Note: the PDK is modified. The flow below ran on IHP SG13G2 with a modified .lib file, in which the cells' delays, pin capacitances and power were randomly rescaled. The results are therefore not those of the original IHP SG13G2. The other PDK files (.lef, .gds, wire RC) are unchanged.

<file path="config.mk">
export PLATFORM = ihp-sg13g2
export DESIGN_NAME = counter
export DESIGN_NICKNAME = d
export VERILOG_FILES = /design/src/rtl/counter_pkg.sv /design/src/rtl/counter_next.sv /design/src/rtl/counter.sv
export SDC_FILE = /design/constraint.sdc
export NUM_CORES = 1
export LEC_CHECK = 0
export BUFFER_PORTS_ARGS = -buffer_cell sg13g2_buf_2
export CAP_MARGIN = 5
export CORE_AREA = 30 30 93 96
export CTS_BUF_LIST = sg13g2_buf_2
export DETAILED_ROUTE_END_ITERATION = 16
export DIE_AREA = 0 0 123 126
export GPL_TIMING_DRIVEN = 0
export LIB_FILES = /design/modified/sg13g2_stdcell_typ_1p20V_25C.lib
export SETUP_SLACK_MARGIN = 0.05
export SLEW_MARGIN = 0
export SYNTH_ARGS = -nofsm -noshare
export SYNTH_HDL_FRONTEND = slang
export SYNTH_SLANG_ARGS = --single-unit
</file>
<file path="constraint.sdc">
create_clock -name clk -period 0.8 [get_ports clk]
set_input_delay 0.04 -clock clk [delete_from_list [all_inputs] [get_ports clk]]
set_output_delay 0.04 -clock clk [all_outputs]
set_load 0.01 [all_outputs]
</file>
<file path="src/rtl/counter_pkg.sv">
// Shared constants and elaboration-time helpers for the parameterised up-counter.
// Everything here is evaluated at elaboration; nothing generates hardware.
package counter_pkg;

    localparam string ARCH_BEHAVIORAL = "BEHAVIORAL";

    // COUNT_TO is carried as a 32-bit int, so 2**DATA_WIDTH must stay representable.
    localparam int MAX_DATA_WIDTH = 30;

    function automatic int max_int(input int a, input int b);
        return (a > b) ? a : b;
    endfunction

    // Width wide enough to hold out + STEP and COUNT_TO without truncation.
    function automatic int cmp_width(input int data_width, input int count_to);
        int w_data;
        int w_to;
        w_data = data_width + 1;
        w_to   = (count_to > 1) ? ($clog2(count_to) + 1) : 2;
        return max_int(w_data, w_to);
    endfunction

    function automatic bit params_legal(
        input int data_width,
        input int count_from,
        input int count_to,
        input int step
    );
        longint range_top;
        if (data_width < 1 || data_width > MAX_DATA_WIDTH) begin
            return 1'b0;
        end
        range_top = longint'(1) << data_width;
        if (count_from < 0)                         return 1'b0;
        if (count_from >= count_to)                 return 1'b0;
        if (longint'(count_to) > range_top)         return 1'b0;
        if (step < 1)                               return 1'b0;
        if (step > (count_to - count_from))         return 1'b0;
        return 1'b1;
    endfunction

endpackage : counter_pkg

</file>
<file path="src/rtl/counter_next.sv">
// Combinational next-value logic: adds STEP in a widened domain and
// restarts at COUNT_FROM once the sum reaches the exclusive bound.
module counter_next
    import counter_pkg::*;
#(
    parameter int DATA_WIDTH = 8,
    parameter int COUNT_FROM = 0,
    parameter int COUNT_TO   = 256,
    parameter int STEP       = 1,
    parameter int CMP_W      = 9
) (
    input  logic [DATA_WIDTH-1:0] cur_i,
    output logic [DATA_WIDTH-1:0] next_o,
    output logic                  wrap_o
);

    localparam logic [CMP_W-1:0]      STEP_W = CMP_W'(STEP);
    localparam logic [CMP_W-1:0]      TO_W   = CMP_W'(COUNT_TO);
    localparam logic [DATA_WIDTH-1:0] FROM_D = DATA_WIDTH'(COUNT_FROM);

    logic [CMP_W-1:0] sum;

    // Overshoot past COUNT_TO is dropped: wrap lands exactly on COUNT_FROM.
    always_comb begin
        sum    = CMP_W'(cur_i) + STEP_W;
        wrap_o = (sum >= TO_W);
        next_o = wrap_o ? FROM_D : sum[DATA_WIDTH-1:0];
    end

endmodule : counter_next

</file>
<file path="src/rtl/counter.sv">
// Free-running up-counter with enable, programmable start, exclusive terminal
// value and step. Reset (active-low, synchronous) takes priority over enable.
module counter
    import counter_pkg::*;
#(
    parameter string ARCHITECTURE = "BEHAVIORAL",
    parameter int    DATA_WIDTH   = 8,
    parameter int    COUNT_FROM   = 0,
    parameter int    COUNT_TO     = 2 ** DATA_WIDTH,
    parameter int    STEP         = 1
) (
    input  logic                  clk,
    input  logic                  rst,
    input  logic                  en,
    output logic [DATA_WIDTH-1:0] out
);

    localparam int CMP_W = cmp_width(DATA_WIDTH, COUNT_TO);

    if (!params_legal(DATA_WIDTH, COUNT_FROM, COUNT_TO, STEP)) begin : g_bad_params
        $error("counter: illegal parameters DATA_WIDTH=%0d COUNT_FROM=%0d COUNT_TO=%0d STEP=%0d",
               DATA_WIDTH, COUNT_FROM, COUNT_TO, STEP);
    end

    if (ARCHITECTURE == ARCH_BEHAVIORAL) begin : g_behavioral
        localparam logic [DATA_WIDTH-1:0] FROM_D = DATA_WIDTH'(COUNT_FROM);

        logic [DATA_WIDTH-1:0] count_q;
        logic [DATA_WIDTH-1:0] count_d;
        logic [DATA_WIDTH-1:0] step_val;
        logic                  wrap;

        counter_next #(
            .DATA_WIDTH (DATA_WIDTH),
            .COUNT_FROM (COUNT_FROM),
            .COUNT_TO   (COUNT_TO),
            .STEP       (STEP),
            .CMP_W      (CMP_W)
        ) u_next (
            .cur_i  (count_q),
            .next_o (step_val),
            .wrap_o (wrap)
        );

        always_comb begin
            count_d = en ? step_val : count_q;
        end

        // Reset is checked first so an X on en cannot leak into the count.
        always_ff @(posedge clk) begin
            if (!rst) begin
                count_q <= FROM_D;
            end else begin
                count_q <= count_d;
            end
        end

        assign out = count_q;
    end else begin : g_unsupported
        $error("counter: unsupported ARCHITECTURE \"%s\"", ARCHITECTURE);
        assign out = '0;
    end

endmodule : counter

</file>
<file path="ihp-sg13g2_excerpts/config.mk">
# Some lines of ihp-sg13g2/config.mk
# A value set with ?= is a default, which the design's own settings replace.
export DONT_USE_CELLS += \
sg13g2_lgcp_1 \
sg13g2_sighold \
sg13g2_slgcp_1 \
sg13g2_dfrbp_2
export MIN_ROUTING_LAYER    ?= Metal2
export MAX_ROUTING_LAYER    ?= Metal5
</file>
<file path="ihp-sg13g2_excerpts/tech.lef">
# Some lines of ihp-sg13g2/lef/sg13g2_tech.lef
LAYER Metal1
  TYPE ROUTING ;
  DIRECTION HORIZONTAL ;
  PITCH 0.42 ;
  WIDTH 0.16 ;
END Metal1
LAYER Metal2
  TYPE ROUTING ;
  DIRECTION VERTICAL ;
  PITCH 0.48 ;
  WIDTH 0.20 ;
END Metal2
LAYER Metal3
  TYPE ROUTING ;
  DIRECTION HORIZONTAL ;
  PITCH 0.42 ;
  WIDTH 0.20 ;
END Metal3
LAYER Metal4
  TYPE ROUTING ;
  DIRECTION VERTICAL ;
  PITCH 0.48 ;
  WIDTH 0.20 ;
END Metal4
LAYER Metal5
  TYPE ROUTING ;
  DIRECTION HORIZONTAL ;
  PITCH 0.42 ;
  WIDTH 0.20 ;
END Metal5
# Some lines of ihp-sg13g2/lef/sg13g2_stdcell.lef
SITE CoreSite
  CLASS CORE ;
  SIZE 0.48 BY 3.78 ;
END CoreSite
</file>
<file path="ihp-sg13g2_excerpts/setRC.tcl">
# Some lines of ihp-sg13g2/setRC.tcl
# kohm/um and pF/um, for estimates until the routed wires are extracted.
set_layer_rc -layer Metal2 -resistance 2.53519E-03 -capacitance 1.69121E-04
set_layer_rc -layer Metal3 -resistance 1.54329E-03 -capacitance 1.82832E-04
set_layer_rc -layer Metal4 -resistance 6.31424E-04 -capacitance 1.66454E-04
set_layer_rc -layer Metal5 -resistance 6.84051E-04 -capacitance 8.57431E-05
set_wire_rc -signal -resistance 2.07259E-03 -capacitance 1.73072E-04
set_wire_rc -clock -resistance 2.48603E-03 -capacitance 1.44812E-04
</file>
<file path="ihp-sg13g2_excerpts/modified/cells.lib">
/* Modified .lib (not the original IHP SG13G2 values) */
/* An excerpt, not the whole library; the values are the modified ones that the flow read. Cells:
   for some kinds of gate, the type with the most instances after synthesis of run 1. Some cells of
   the worst setup path after synthesis of run 1 are included. Some of that path's arcs have their
   delay table, with only the index points near the path's slews and loads. The other tables are
   samples, cut to their first index points. Everything else is left out. */
/* /design/modified/sg13g2_stdcell_typ_1p20V_25C.lib (modified) */
library (sg13g2_stdcell_typ_1p20V_25C) {
  delay_model : table_lookup;
  capacitive_load_unit (1,pf);
  leakage_power_unit : "1pW";
  time_unit : "1ns";
  voltage_unit : "1V";
  input_threshold_pct_fall : 50;
  input_threshold_pct_rise : 50;
  nom_voltage : 1.2;
  output_threshold_pct_fall : 50;
  output_threshold_pct_rise : 50;
  slew_lower_threshold_pct_fall : 20;
  slew_lower_threshold_pct_rise : 20;
  slew_upper_threshold_pct_fall : 80;
  slew_upper_threshold_pct_rise : 80;
  power_lut_template (POWER_7x7ds1) {
    variable_1 : input_transition_time;
    variable_2 : total_output_net_capacitance;
  }
  lu_table_template (TIMING_DELAY_7x7ds1) {
    variable_1 : input_net_transition;
    variable_2 : total_output_net_capacitance;
  }
  power_lut_template (passive_POWER_7x1ds1) {
    variable_1 : input_transition_time;
  }
  cell (sg13g2_a21oi_1) {
    area : 9.072;
    cell_leakage_power : 153.399;
    pin (Y) {
      direction : "output";
      function : "!((A1*A2)+B1)";
      max_capacitance : 0.3;
      timing () {
        related_pin : "A2";
        timing_sense : negative_unate;
        timing_type : combinational;
        cell_rise (TIMING_DELAY_7x7ds1) {
          index_1 ("0.0186, 0.0966");
          index_2 ("0.001, 0.0234, 0.039");
          values ( \
            "0.0521982, 0.177128, 0.262958", \
            "0.0789683, 0.208655, 0.294619" \
          );
        }
      }
    }
    pin (A1) {
      direction : "input";
      capacitance : 0.00379754;
      rise_capacitance : 0.00376226;
      fall_capacitance : 0.00383282;
    }
    pin (A2) {
      direction : "input";
      capacitance : 0.00384236;
      rise_capacitance : 0.00390073;
      fall_capacitance : 0.00378398;
    }
    pin (B1) {
      direction : "input";
      capacitance : 0.00362665;
      rise_capacitance : 0.00371549;
      fall_capacitance : 0.00353782;
    }
  }
  cell (sg13g2_and2_1) {
    area : 9.072;
    cell_leakage_power : 326.136;
    pin (X) {
      direction : "output";
      function : "(A*B)";
      max_capacitance : 0.3;
      timing () {
        related_pin : "A";
        timing_sense : positive_unate;
        timing_type : combinational;
        cell_rise (TIMING_DELAY_7x7ds1) {
          index_1 ("0.0186, 0.0966");
          index_2 ("0.001, 0.0234, 0.039");
          values ( \
            "0.0656345, 0.133731, 0.176997", \
            "0.0975023, 0.166563, 0.209753" \
          );
        }
      }
    }
    pin (A) {
      direction : "input";
      capacitance : 0.00274596;
      rise_capacitance : 0.00274792;
      fall_capacitance : 0.002744;
    }
    pin (B) {
      direction : "input";
      capacitance : 0.00273901;
      rise_capacitance : 0.00279666;
      fall_capacitance : 0.00268136;
    }
  }
  cell (sg13g2_buf_4) {
    area : 14.5152;
    cell_leakage_power : 745.552;
    pin (X) {
      direction : "output";
      function : "A";
      max_capacitance : 1.2;
      timing () {
        related_pin : "A";
        timing_sense : positive_unate;
        timing_type : combinational;
        cell_fall (TIMING_DELAY_7x7ds1) {
          index_1 ("0.0966, 0.174");
          index_2 ("0.001, 0.0936");
          values ( \
            "0.113823, 0.188163", \
            "0.141958, 0.218676" \
          );
        }
      }
    }
    pin (A) {
      direction : "input";
      capacitance : 0.00373917;
      rise_capacitance : 0.00389779;
      fall_capacitance : 0.00358056;
    }
  }
  cell (sg13g2_dfrbpq_1) {
    area : 48.9888;
    cell_leakage_power : 1092.5;
    pin (Q) {
      direction : "output";
      function : "IQ";
      max_capacitance : 0.3;
      timing () {
        related_pin : "CLK";
        timing_sense : non_unate;
        timing_type : rising_edge;
        cell_rise (TIMING_DELAY_7x7ds1) {
          index_1 ("0.0186, 0.0966");
          index_2 ("0.001, 0.0234, 0.039");
          values ( \
            "0.131302, 0.186107, 0.222492", \
            "0.162862, 0.21815, 0.254633" \
          );
        }
      }
    }
    pin (CLK) {
      direction : "input";
      capacitance : 0.00371137;
      rise_capacitance : 0.00397893;
      fall_capacitance : 0.00339922;
      internal_power () {
        rise_power (passive_POWER_7x1ds1) {
          index_1 ("0.0186, 0.0966, 0.174");
          values ( \
            "0.0143608, 0.0138587, 0.013893" \
          );
        }
      }
    }
    pin (D) {
      direction : "input";
      capacitance : 0.00190229;
      rise_capacitance : 0.00188877;
      fall_capacitance : 0.00191582;
    }
    pin (RESET_B) {
      direction : "input";
      capacitance : 0.00681612;
      rise_capacitance : 0.00682943;
      fall_capacitance : 0.00680503;
    }
    ff (IQ,IQN) {
      clear : "RESET_B'";
      clocked_on : "CLK";
      next_state : "D";
    }
  }
  cell (sg13g2_inv_1) {
    area : 5.4432;
    cell_leakage_power : 160.028;
    pin (Y) {
      direction : "output";
      function : "!(A)";
      max_capacitance : 0.3;
      timing () {
        related_pin : "A";
        timing_sense : negative_unate;
        timing_type : combinational;
        cell_rise (TIMING_DELAY_7x7ds1) {
          index_1 ("0.0186, 0.0966");
          index_2 ("0.001, 0.0234");
          values ( \
            "0.0170687, 0.0704644", \
            "0.0330617, 0.105725" \
          );
        }
      }
    }
    pin (A) {
      direction : "input";
      capacitance : 0.0025807;
      rise_capacitance : 0.00262728;
      fall_capacitance : 0.00253414;
    }
  }
  cell (sg13g2_nand4_1) {
    area : 10.8864;
    cell_leakage_power : 165.745;
    pin (Y) {
      direction : "output";
      function : "!(A*B*C*D)";
      max_capacitance : 0.3;
      timing () {
        related_pin : "C";
        timing_sense : negative_unate;
        timing_type : combinational;
        cell_fall (TIMING_DELAY_7x7ds1) {
          index_1 ("0.0186, 0.0966");
          index_2 ("0.001, 0.0234");
          values ( \
            "0.106906, 0.347104", \
            "0.141534, 0.387588" \
          );
        }
      }
    }
    pin (A) {
      direction : "input";
      capacitance : 0.00321555;
      rise_capacitance : 0.00325077;
      fall_capacitance : 0.00318033;
    }
    pin (B) {
      direction : "input";
      capacitance : 0.00337158;
      rise_capacitance : 0.00347982;
      fall_capacitance : 0.00326333;
    }
    pin (C) {
      direction : "input";
      capacitance : 0.00339256;
      rise_capacitance : 0.00351503;
      fall_capacitance : 0.00327009;
    }
    pin (D) {
      direction : "input";
      capacitance : 0.00335926;
      rise_capacitance : 0.00349582;
      fall_capacitance : 0.00322271;
    }
  }
  cell (sg13g2_nor2_1) {
    area : 7.2576;
    cell_leakage_power : 141.799;
    pin (Y) {
      direction : "output";
      function : "!(A+B)";
      max_capacitance : 0.3;
      timing () {
        related_pin : "A";
        timing_sense : negative_unate;
        timing_type : combinational;
        cell_rise (TIMING_DELAY_7x7ds1) {
          index_1 ("0.0186, 0.0966");
          index_2 ("0.001, 0.0234");
          values ( \
            "0.0360752, 0.148709", \
            "0.0564251, 0.175474" \
          );
        }
      }
    }
    pin (A) {
      direction : "input";
      capacitance : 0.0035576;
      rise_capacitance : 0.00352425;
      fall_capacitance : 0.00359094;
    }
    pin (B) {
      direction : "input";
      capacitance : 0.0034153;
      rise_capacitance : 0.00350154;
      fall_capacitance : 0.00332905;
    }
  }
  cell (sg13g2_o21ai_1) {
    area : 9.072;
    cell_leakage_power : 240.616;
    pin (Y) {
      direction : "output";
      function : "!((A1+A2)*B1)";
      max_capacitance : 0.3;
      timing () {
        related_pin : "A1";
        timing_sense : negative_unate;
        timing_type : combinational;
        cell_rise (TIMING_DELAY_7x7ds1) {
          index_1 ("0.0186, 0.0966");
          index_2 ("0.001, 0.0234, 0.039");
          values ( \
            "0.0561469, 0.187847, 0.278027", \
            "0.0800926, 0.215067, 0.305484" \
          );
        }
      }
    }
    pin (A1) {
      direction : "input";
      capacitance : 0.00387728;
      rise_capacitance : 0.00398381;
      fall_capacitance : 0.00377076;
    }
    pin (A2) {
      direction : "input";
      capacitance : 0.00384169;
      rise_capacitance : 0.00405667;
      fall_capacitance : 0.00362671;
    }
    pin (B1) {
      direction : "input";
      capacitance : 0.00369107;
      rise_capacitance : 0.00379456;
      fall_capacitance : 0.00358759;
    }
  }
  cell (sg13g2_or3_1) {
    area : 12.7008;
    cell_leakage_power : 165.815;
    pin (X) {
      direction : "output";
      function : "(A+B+C)";
      max_capacitance : 0.3;
      timing () {
        related_pin : "B";
        timing_sense : positive_unate;
        timing_type : combinational;
        cell_fall (TIMING_DELAY_7x7ds1) {
          index_1 ("0.0186, 0.0966");
          index_2 ("0.001, 0.0234, 0.039");
          values ( \
            "0.130669, 0.207156, 0.245752", \
            "0.159397, 0.236158, 0.275169" \
          );
        }
      }
      internal_power () {
        related_pin : "C";
        rise_power (POWER_7x7ds1) {
          index_1 ("0.0186, 0.0966");
          index_2 ("0.001, 0.0234");
          values ( \
            "0.00815041, 0.00880263", \
            "0.0077505, 0.00823653" \
          );
        }
      }
    }
    pin (A) {
      direction : "input";
      capacitance : 0.00264611;
      rise_capacitance : 0.00265691;
      fall_capacitance : 0.00263533;
    }
    pin (B) {
      direction : "input";
      capacitance : 0.00257818;
      rise_capacitance : 0.00261567;
      fall_capacitance : 0.0025407;
    }
    pin (C) {
      direction : "input";
      capacitance : 0.00245114;
      rise_capacitance : 0.00254938;
      fall_capacitance : 0.00235292;
    }
  }
  cell (sg13g2_tiehi) {
    area : 7.2576;
    cell_leakage_power : 112.068;
    pin (L_HI) {
      direction : "output";
      function : "1";
    }
  }
  cell (sg13g2_xor2_1) {
    area : 14.5152;
    cell_leakage_power : 255.047;
    pin (X) {
      direction : "output";
      function : "(A^B)";
      max_capacitance : 0.3;
      timing () {
        related_pin : "A";
        timing_sense : non_unate;
        timing_type : combinational;
        cell_rise (TIMING_DELAY_7x7ds1) {
          index_1 ("0.0186, 0.0966");
          index_2 ("0.001, 0.0234");
          values ( \
            "0.0499173, 0.162067", \
            "0.0742387, 0.190202" \
          );
        }
      }
      internal_power () {
        related_pin : "B";
        rise_power (POWER_7x7ds1) {
          index_1 ("0.0186, 0.0966");
          index_2 ("0.001, 0.0234, 0.039");
          values ( \
            "0.011726, 0.0110351, 0.0106779", \
            "0.0105761, 0.0104845, 0.0102537" \
          );
        }
      }
    }
    pin (A) {
      direction : "input";
      capacitance : 0.0053431;
      rise_capacitance : 0.00540669;
      fall_capacitance : 0.0052795;
    }
    pin (B) {
      direction : "input";
      capacitance : 0.00477612;
      rise_capacitance : 0.0048516;
      fall_capacitance : 0.00470064;
    }
  }
}
</file>
# results with the modified .lib
# Cells and area after synthesis of run 1, for the excerpt's cell types
# cell n total_area_um2
set synth_cells_by_type {}
lappend synth_cells_by_type {dfrbpq_1 8 391.9}
lappend synth_cells_by_type {or3_1 4 50.8}
lappend synth_cells_by_type {a21oi_1 4 36.3}
lappend synth_cells_by_type {o21ai_1 4 36.3}
lappend synth_cells_by_type {xor2_1 3 43.5}
lappend synth_cells_by_type {nor2_1 3 21.8}
lappend synth_cells_by_type {nand4_1 2 21.8}
lappend synth_cells_by_type {inv_1 2 10.9}
lappend synth_cells_by_type {buf_4 1 14.5}
lappend synth_cells_by_type {and2_1 1 9.1}
lappend synth_cells_by_type {tiehi 1 7.3}
lappend synth_cells_by_type {{types not in the excerpt (3)} 5 47.2}
lappend synth_cells_by_type {total 38 691.3}

# Cell delays on the worst setup path before layout of run 1
# No wires, ideal clock.
dict set report synth_path_start {
  kind {register -> register}
  launch_clk_at_ns 0.0000
}
# cell arc edge_in_out input_slew_ns fanout load_pF arc_delay_ns
set synth_arcs {}
lappend synth_arcs {dfrbpq_1 CLK->Q rise->rise 0.0000 4 0.0224 0.1760}
lappend synth_arcs {nand4_1 C->Y rise->fall 0.0834 1 0.0036 0.1639}
lappend synth_arcs {buf_4 A->X fall->fall 0.1184 9 0.0296 0.1450}
lappend synth_arcs {or3_1 B->X fall->fall 0.0460 1 0.0038 0.1503}
lappend synth_arcs {a21oi_1 A2->Y fall->rise 0.0394 1 0.0019 0.0644}
dict set report synth_capture {
  arrival_time_ns 0.6995
  t_required_ns 0.6952
  slack_ns -0.0043
}

# results with the modified .lib
==> metrics.cfg, run 1 <==
[run_status]
status=finished, violations left
violations=setup timing

[routing]
drc=0
routedWlPerCell_um=22.8
vias=330
vias_per_cell=5.16
first_pass_iters=2
dr.first_iter.drc_count=23
drtAntennaViolNets=0
wl_um=1460

[place]
gp_congestion=0.492
dp_hpwl_um=1080
port_buffers=10
place_inst=56
pre_cts_slack_ps=-162

[worst_setup_path]
critPathRequiredTime_ps=890
reg2reg_from=out[2]
crit_start=out[2]
worst_path_largest_cell_delay_ps=170
cpMaxStageDelayCell=dfrbpq_2
r2r_slack_ps=-60
critPathCaptureType=flop
setup.worst_path.end=out[7]
path_class=flop to flop
crit_path_max_fanout=8
rr_worst_depth=5
crit_chain=nand4_1 -> buf_4 -> buf_8 -> or3_1 -> a21oi_2
r2r-end=out[7]
startpoint_type=flop
arrival_ps=950

[floorplan]
die_x_um=123
pin_count=11
taps=0
die_h_um=126
rows=17
die_area_mm2=0.0155
initial_core_util=0.172
coreArea_mm2=0.00401

[timing]
fin_worst_skew_ps=0.989
max_freq_mhz=1160
finalSetupViolations=3
slew_headroom=0.930
slew_violations=0
period_needed_ps=862
grt_setup_unrepaired=yes
fin_crit_sh=1.08
hold_viol=0
worst_pin_slew_ps=176
drv_fanout=0
setup_ws_ps=-62.0

[yosys]
synth.most_common_cell=dfrbpq_1
yosys.area_share.xor_xnor=0.0840
synth_common_cells=8 x dfrbpq_1, 4 x a21oi_1, 4 x o21ai_1, 4 x or3_1
synth-seq-cells=8
synth_compound_area_frac=0.105
synthCells=38
yosysWarnings=1
yosysTopAreaCellShare=0.567
ys_seq_area_frac=0.567
muxShareOfSynthArea=0
synth_area_leader_cell=dfrbpq_1
synth_area_leaders=dfrbpq_1 57%, or3_1 7.3%, xor2_1 6.3%
yosys.area_share.simple=0.197
syn_area_um2=691
synth_area_per_cell_um2=18.2
ys_types=14
synth-main-ff-cell=dfrbpq_1
synth_comb_area_leader=simple AND/OR/NAND/NOR gates

[global_routing]
antenna_found_initial=0
grt_max_degree=9
globalRouteOverflowTotal=0
grt_usage=0.0139
grt_pass1_vias=340
grt_pass1_wl_um=2270

[cells_and_area]
largest_register_ffs=8
area_growth_pct=36.5
drive_gt1_frac=0.313
instances_no_fill=64
antenna-diode-count=0
nNetsFinal=68
nFillCells=284

[power_and_ir_drop]
power_leakage_nw=376
powerDensity_mw_per_mm2=1030
internal_power_mw=0.830
pwr-share-clk=0.202
power_frac_comb=0.055
seqPwrFrac=0.743
irDropWorstVdd_uv=5020
p_sw_mw=0.139
p_sw_frac=0.143

[cts]
clk_pin_slew_ps=70
cts_buffer_depth=2
cts_tree=built
clockRootBuffer=buf_2
cts_sinks=8
clock_latency_ps=190
numCtsBuffers=3
h-tree-depth=1

[worst_hold_path]
hold_class=input port to flop
min_from=en

[job]
maxCapViolCount=0

==> worst min path at each step <==
stage,end,cells after the start
after floorplan,out[0],1
after global placement,out[0],2
after detailed placement,out[0],2
after CTS,out[0],2
after global routing,out[0],3
final,out[0],3
==> cells in the final DEF (no fill, tap or decap), drive strengths merged <==
cell type / n
a21oi: 4
and2: 1
buf: 18
dfrbpq: 8
dlygate4sd3: 1
inv: 3
nand2: 2
nand3: 2
nand4: 2
nor2: 3
o21ai: 4
or3: 4
tiehi: 8
xnor2: 1
xor2: 3
==> area by class of cell <==
cell class / count / area (um2) / area share
clock inverters: 1 / 5.44 / 0.00577
repair buffers: 15 / 152 / 0.162
multi-input cells: 26 / 278 / 0.294
tie cells: 8 / 58.1 / 0.0615
inverters: 2 / 10.9 / 0.0115
clock buffers: 3 / 27.2 / 0.0288
plain buffers: 1 / 14.5 / 0.0154
flip-flops and latches: 8 / 397 / 0.421
==> power by group through the flow <==
| stage | Clock [mW] | Sequential [mW] | Combinational [mW] |
|---|---|---|---|
| finish | 0.196 | 0.720 | 0.0535 |
| global route | 0.218 | 0.718 | 0.0593 |
| CTS | 0.203 | 0.719 | 0.0493 |
| detailed placement | 0 | 0.739 | 0.0403 |
| global placement | 0 | 0.738 | 0.0398 |
| floorplan | 0 | 0.739 | 0.0219 |
==> metrics by stage <==
step                      TNS, ps  instance area (um2)  utilization  hold slack [ps]  power (mW)
after floorplan                 0                  748            -              122       0.761
after global placement          0                  838        0.209              203       0.778
after detailed placement     -643                  846        0.211              205       0.779
after CTS                    -176                  909        0.227             1.49       0.972
after global routing         -483                  943        0.235             72.7       0.995
final                        -164                  943        0.235             77.6       0.969
==> cells by family (layout without fill, tap and decap cells) <==
family,count (synthesis),count (layout)
flops,8,8
compound gates,8,8
buf+inv,3,22
simple gates,14,14
xor+xnor,4,4
other cells,1,8
==> worst max-delay path, delay by kind of cell, from the launching register on <==
family                 cells  cell delay [ps]
buffers and inverters      2              220
AOI/OAI and AO/OA          1               60
DFF                        1              170
and+or+nand+nor            2              310
==> timing repair <==
action / in CTS / in global routing
hold buffers: 0 / 1
setup endpoints to repair: 5 / 5
setup buffers: 2 / 1
resized for setup: 3 / 2
pin swaps: 4 / 1
hold endpoints to repair: 0 / 1
==> layer usage <==
metal | vias to the layer above | track usage | routed length [um]
Metal5 | - | 0 | 0
Metal4 | 0 | 0 | 29
Metal3 | 8 | 0.0214 | 602
Metal2 | 143 | 0.0359 | 826
Metal1 | 179 | - | -
Note: power is estimated with default switching activity, not from simulation.
==> run 2, diff against run 1 <==
--- a/config.mk
+++ b/config.mk
@@ -13,7 +13,7 @@
 export DIE_AREA = 0 0 123 126
 export GPL_TIMING_DRIVEN = 0
 export LIB_FILES = /design/modified/sg13g2_stdcell_typ_1p20V_25C.lib
-export SETUP_SLACK_MARGIN = 0.05
+export SETUP_SLACK_MARGIN = 0.02
 export SLEW_MARGIN = 0
 export SYNTH_ARGS = -nofsm -noshare
 export SYNTH_HDL_FRONTEND = slang
# results with the modified .lib
==> metrics.cfg, run 2 (synthesis results as in run 1) <==
[run_status]
status=finished, violations left
violations=setup timing

[worst_hold_path]
holdPathEnd=out[0]
hold-path-cell-count=2  ; -1
hold_class=input port to flop
min_from=rst

[timing]
period_needed_ps=831  ; -31.1 ps
worst_pin_slew_ps=167  ; -9.31 ps
slew_violations=0  ; unchanged
finalSetupViolations=4  ; +1
drv_fanout=0  ; unchanged
fin_worst_skew_ps=2.60  ; +1.61 ps
max_freq_mhz=1200  ; +3.7%
setup_ws_ps=-30.9  ; +31.1 ps
slew_headroom=0.933  ; +0.00371
hold_viol=0  ; unchanged
grt_setup_unrepaired=yes
fin_crit_sh=1.04  ; -0.0388

[job]
maxCapViolCount=0  ; unchanged

[power_and_ir_drop]
powerDensity_mw_per_mm2=1030  ; about the same
power_leakage_nw=375  ; -0.38%
p_total_mw=0.966  ; -0.30%
irDropWorstVdd_uv=2080  ; -59%

[worst_setup_path]
r2r-end=out[3]
crit_path_max_fanout=8  ; unchanged
crit_top_cell=buf_8
worst_path_largest_cell_delay_ps=170  ; about the same
arrival_ps=920  ; -30 ps
cpMaxStageDelayCell=dfrbpq_2
critPathCaptureType=flop
reg2reg_from=out[2]
crit_chain=nand4_1 -> buf_4 -> buf_8 -> buf_8 -> xnor2_1 -> nor2_1
startpoint_type=flop
critPathRequiredTime_ps=890  ; about the same
rr_worst_depth=6  ; +1
r2r_slack_ps=-30  ; +30 ps
path_class=flop to flop

[cts]
clockRootBuffer=buf_2
numCtsBuffers=3  ; unchanged
clk_pin_slew_ps=70  ; about the same
cts_hold_buf=0  ; unchanged
cts_buffer_depth=2  ; unchanged
clock_latency_ps=190  ; about the same
h-tree-depth=1  ; unchanged
cts_tree=built
cts_sinks=8  ; unchanged

[cells_and_area]
instances_no_fill=64  ; unchanged
most-common-layout-cells=13 x buf_2, 8 x tiehi, 5 x dfrbpq_1
largest_register_ffs=8  ; unchanged
area_growth_pct=36.0
nNetsFinal=68  ; unchanged
antenna-diode-count=0  ; unchanged
final_common_cell=buf_2
drive_gt1_frac=0.297  ; -0.0156

[routing]
routedWlPerCell_um=21.1  ; -7.5%
drc=0  ; unchanged
vias=306  ; -7.3%
drtAntennaViolNets=0  ; unchanged
vias_per_cell=4.78  ; -7.3%
first_pass_iters=3  ; +1
wl_um=1350  ; -7.5%
dr.first_iter.drc_count=30  ; +30%

[floorplan]
die_x_um=123  ; unchanged
taps=0  ; unchanged
rows=17  ; unchanged
pin_count=11  ; unchanged
die_h_um=126  ; unchanged
die_area_mm2=0.0155  ; unchanged
initial_core_util=0.172  ; unchanged
coreArea_mm2=0.00401  ; unchanged

[place]
place_inst=56  ; unchanged
port_buffers=10  ; unchanged
pre_cts_slack_ps=-147  ; +15.3 ps
gp_congestion=0.496  ; +0.75%
dp_hpwl_um=985  ; -8.7%

[global_routing]
globalRouteOverflowTotal=0  ; unchanged
grt_pass1_wl_um=2060  ; -9.2%
grt_max_degree=9  ; unchanged
grt_pass1_vias=298  ; -12%
grt_usage=0.0133  ; -0.000515
antenna_found_initial=0  ; unchanged

-- run 2: final cells by class --
| class | instances | area (um2) |
|---|---|---|
| fillers | 290 | 3070 |
| flip-flops and latches | 8 | 397 |
| multi-input cells | 26 | 267 |
| repair buffers | 15 | 160 |
| tie cells | 8 | 58.1 |
| clock buffers | 3 | 27.2 |
| plain buffers | 1 | 14.5 |
| inverters | 2 | 10.9 |
| clock inverters | 1 | 5.44 |
-- run 2: worst max-delay path by stage --
stage               slack, ps      to   start  cells after the start
floorplan                  30  out[7]  out[2]                      4
global placement            9  out[6]  out[2]                      4
detailed placement       -150  out[5]  out[2]                      5
CTS                       -40  out[3]  out[0]                      6
global route             -100  out[3]  out[2]                      6
finish                    -30  out[3]  out[2]                      6
-- run 2: metal layers --
layer / vias up / track usage / routed length (um) / part of all wire
Metal1: 181 / - / - / -
Metal5: - / 0 / 0 / 0
Metal4: 0 / 0 / 28 / 0.021
Metal3: 6 / 0.0214 / 637 / 0.47
Metal2: 119 / 0.0335 / 682 / 0.51
-- run 2: repair_timing --
item                                   CTS  global route
gates resized for setup                  3             2
setup endpoints to repair                5             5
pin swaps                                8             2
setup buffers                            3             1
endpoints found under the hold margin    0             0
-- run 2: critical path: cells and delay by family, from the launching register on --
family	cells	cell delay (ps)
XOR/XNOR	1	70
buffers and inverters	3	300
flip-flops	1	170
AND/OR/NAND/NOR	2	190
-- run 2: power breakdown --
part           internal (mW)  switching (mW)
Clock                 0.0882           0.108
Combinational         0.0226          0.0269
Sequential             0.716         0.00372
Total                  0.827           0.139
-- run 2: stage by stage --
step | area, um2 | hold slack, ps | utilization | setup TNS [ps]
after floorplan | 748 | 122 | - | 0
after global placement | 838 | 206 | 0.209 | 0
after detailed placement | 846 | 207 | 0.211 | -533
after CTS | 916 | 4.62 | 0.229 | -133
after global routing | 940 | 1.39 | 0.234 | -383
final | 940 | 8.73 | 0.234 | -115
==> run 3, diff against run 2 <==
--- a/config.mk
+++ b/config.mk
@@ -17,4 +17,5 @@
 export SLEW_MARGIN = 0
 export SYNTH_ARGS = -nofsm -noshare
 export SYNTH_HDL_FRONTEND = slang
+export SYNTH_HIERARCHICAL = 1
 export SYNTH_SLANG_ARGS = --single-unit
# results with the modified .lib
==> metrics.cfg, run 3 <==
[timing]
period_needed_ps=907  ; +75.8 ps
slew_headroom=0.944  ; +0.0105
slew_violations=0  ; unchanged
fin_worst_skew_ps=2.64  ; +0.0428 ps
max_freq_mhz=1100  ; -8.4%
setup_ws_ps=-107  ; -75.8 ps
drv_fanout=0  ; unchanged
finalSetupViolations=5  ; +1
fin_crit_sh=1.13  ; +0.0948
worst_pin_slew_ps=140  ; -26.4 ps
hold_viol=0  ; unchanged
grt_setup_unrepaired=yes

[place]
pre_cts_slack_ps=-294  ; -148 ps
gp_congestion=0.494  ; -0.48%
place_inst=59  ; +5.4%
port_buffers=9  ; -1
dpl_cell_area_um2=985  ; +17%

[power_and_ir_drop]
p_total_mw=0.970  ; +0.39%
internal_power_mw=0.840  ; +1.6%
irDropWorstVdd_uv=5950  ; +190%
pwr-share-clk=0.185  ; -0.019
p_sw_frac=0.133  ; -0.0104
seqPwrFrac=0.740  ; -0.005
power_leakage_nw=360  ; -3.9%
powerDensity_mw_per_mm2=914  ; -11%
power_frac_comb=0.075  ; +0.024
p_sw_mw=0.129  ; -6.9%

[routing]
wl_um=1420  ; +5.0%
dr.first_iter.drc_count=11  ; -63%
drc=0  ; unchanged
routedWlPerCell_um=20.8  ; -1.1%
first_pass_iters=2  ; -1
vias=301  ; -1.6%
drtAntennaViolNets=0  ; unchanged
vias_per_cell=4.43  ; -7.4%

[global_routing]
antenna_found_initial=0  ; unchanged
grt_pass1_vias=337  ; +13%
grt_pass1_wl_um=2230  ; +8.4%
grt_max_degree=9  ; unchanged
globalRouteOverflowTotal=0  ; unchanged
grt_usage=0.0138  ; +0.000451

[cts]
clock_latency_ps=180  ; about the same
cts_buffer_depth=2  ; unchanged
clockRootBuffer=buf_2
clk_pin_slew_ps=60  ; about the same
h-tree-depth=1  ; unchanged
numCtsBuffers=3  ; unchanged
cts_sinks=8  ; unchanged
cts_hold_buf=0  ; unchanged
cts_tree=built

[cells_and_area]
final_area_mm2=0.00106  ; +13%
utilization=0.265  ; +0.0303
nNetsFinal=73  ; +7.4%
most-common-layout-cells=13 x buf_2, 8 x mux2_1, 8 x and2_1, 8 x tiehi, 5 x buf_1
final_common_cell=buf_2
nFillCells=292  ; +0.69%
instances_no_fill=68  ; +6.3%
drive_gt1_frac=0.294  ; -0.00276
largest_register_ffs=8  ; unchanged
area_growth_pct=25.5
antenna-diode-count=0  ; unchanged

[run_status]
violations=setup timing
status=finished, violations left

[worst_setup_path]
arrival_ps=990  ; +70 ps
critPathRequiredTime_ps=890  ; about the same
crit_path_max_fanout=2  ; -6
startpoint_type=flop
critPathCaptureType=flop
path_class=flop to flop

[floorplan]
coreArea_mm2=0.00401  ; unchanged
initial_core_util=0.211  ; +0.0385
taps=0  ; unchanged
die_x_um=123  ; unchanged
rows=17  ; unchanged
pin_count=11  ; unchanged
die_h_um=126  ; unchanged
die_area_mm2=0.0155  ; unchanged

[yosys]
yosysWarnings=4  ; +3
synthCells=43  ; +13%
syn_area_um2=846  ; +22%
synth_area_per_cell_um2=19.7  ; +8.1%

[job]
maxCapViolCount=0  ; unchanged

[worst_hold_path]
hold_class=input port to flop

[run 3: final timing paths]
| check | start | to | slack (ps) | depth (start not counted) |
|---|---|---|---|---|
| worst max register to register | out[1] | out[7] | -110 | 6 |
| worst min-delay path | rst | out[1] | 80 | 2 |
| worst min register to register | out[6] | out[6] | 350 | 2 |
| worst max-delay path | out[1] | out[7] | -110 | 6 |
[run 3: layout make-up]
cell class | count | area, um2 | area share
multi-input cells | 30 | 388 | 0.366
flip-flops and latches | 8 | 399 | 0.376
tie cells | 8 | 58.1 | 0.0547
repair buffers | 15 | 127 | 0.120
plain buffers | 1 | 45.4 | 0.0427
inverters | 3 | 16.3 | 0.0154
clock buffers | 3 | 27.2 | 0.0256
[run 3: worst max-delay path, cell delays in order (launching register included)]
cell and delay [ps]:
dfrbpq_2 170, nand4_1 170, buf_1 140, nor3_2 90
xor2_1 100, mux2_1 70, and2_1 80
[run 3: repair_timing]
action	CTS	global route
endpoints found under the setup margin	4	6
endpoints found under the hold margin	0	0
setup buffers	6	0
pin swaps	1	0
resized for setup	1	0
[run 3: power groups by stage]
stage          logic [mW]  registers [mW]  clock network, mW
2_1_floorplan      0.0466           0.738                  0
3_3_place_gp       0.0630           0.737                  0
3_5_place_dp       0.0635           0.738                  0
4_1_cts            0.0744           0.716              0.189
5_1_grt            0.0799           0.715              0.206
6_report           0.0731           0.718              0.179
[run 3: through the flow]
stage | hold slack [ps] | setup TNS (ps)
3_5_place_dp | 276 | -1060
3_3_place_gp | 271 | -859
5_1_grt | 69.9 | -757
4_1_cts | 79.1 | -284
2_1_floorplan | 122 | -511
6_report | 75.7 | -315
[run 3: metal layers]
metal   vias up  wire length (um)  global-route usage
Metal1      187                 -                   -
Metal2      110               730              0.0305
Metal3        4               673              0.0252
Metal4        0                12                   0
Metal5        -                 0                   0
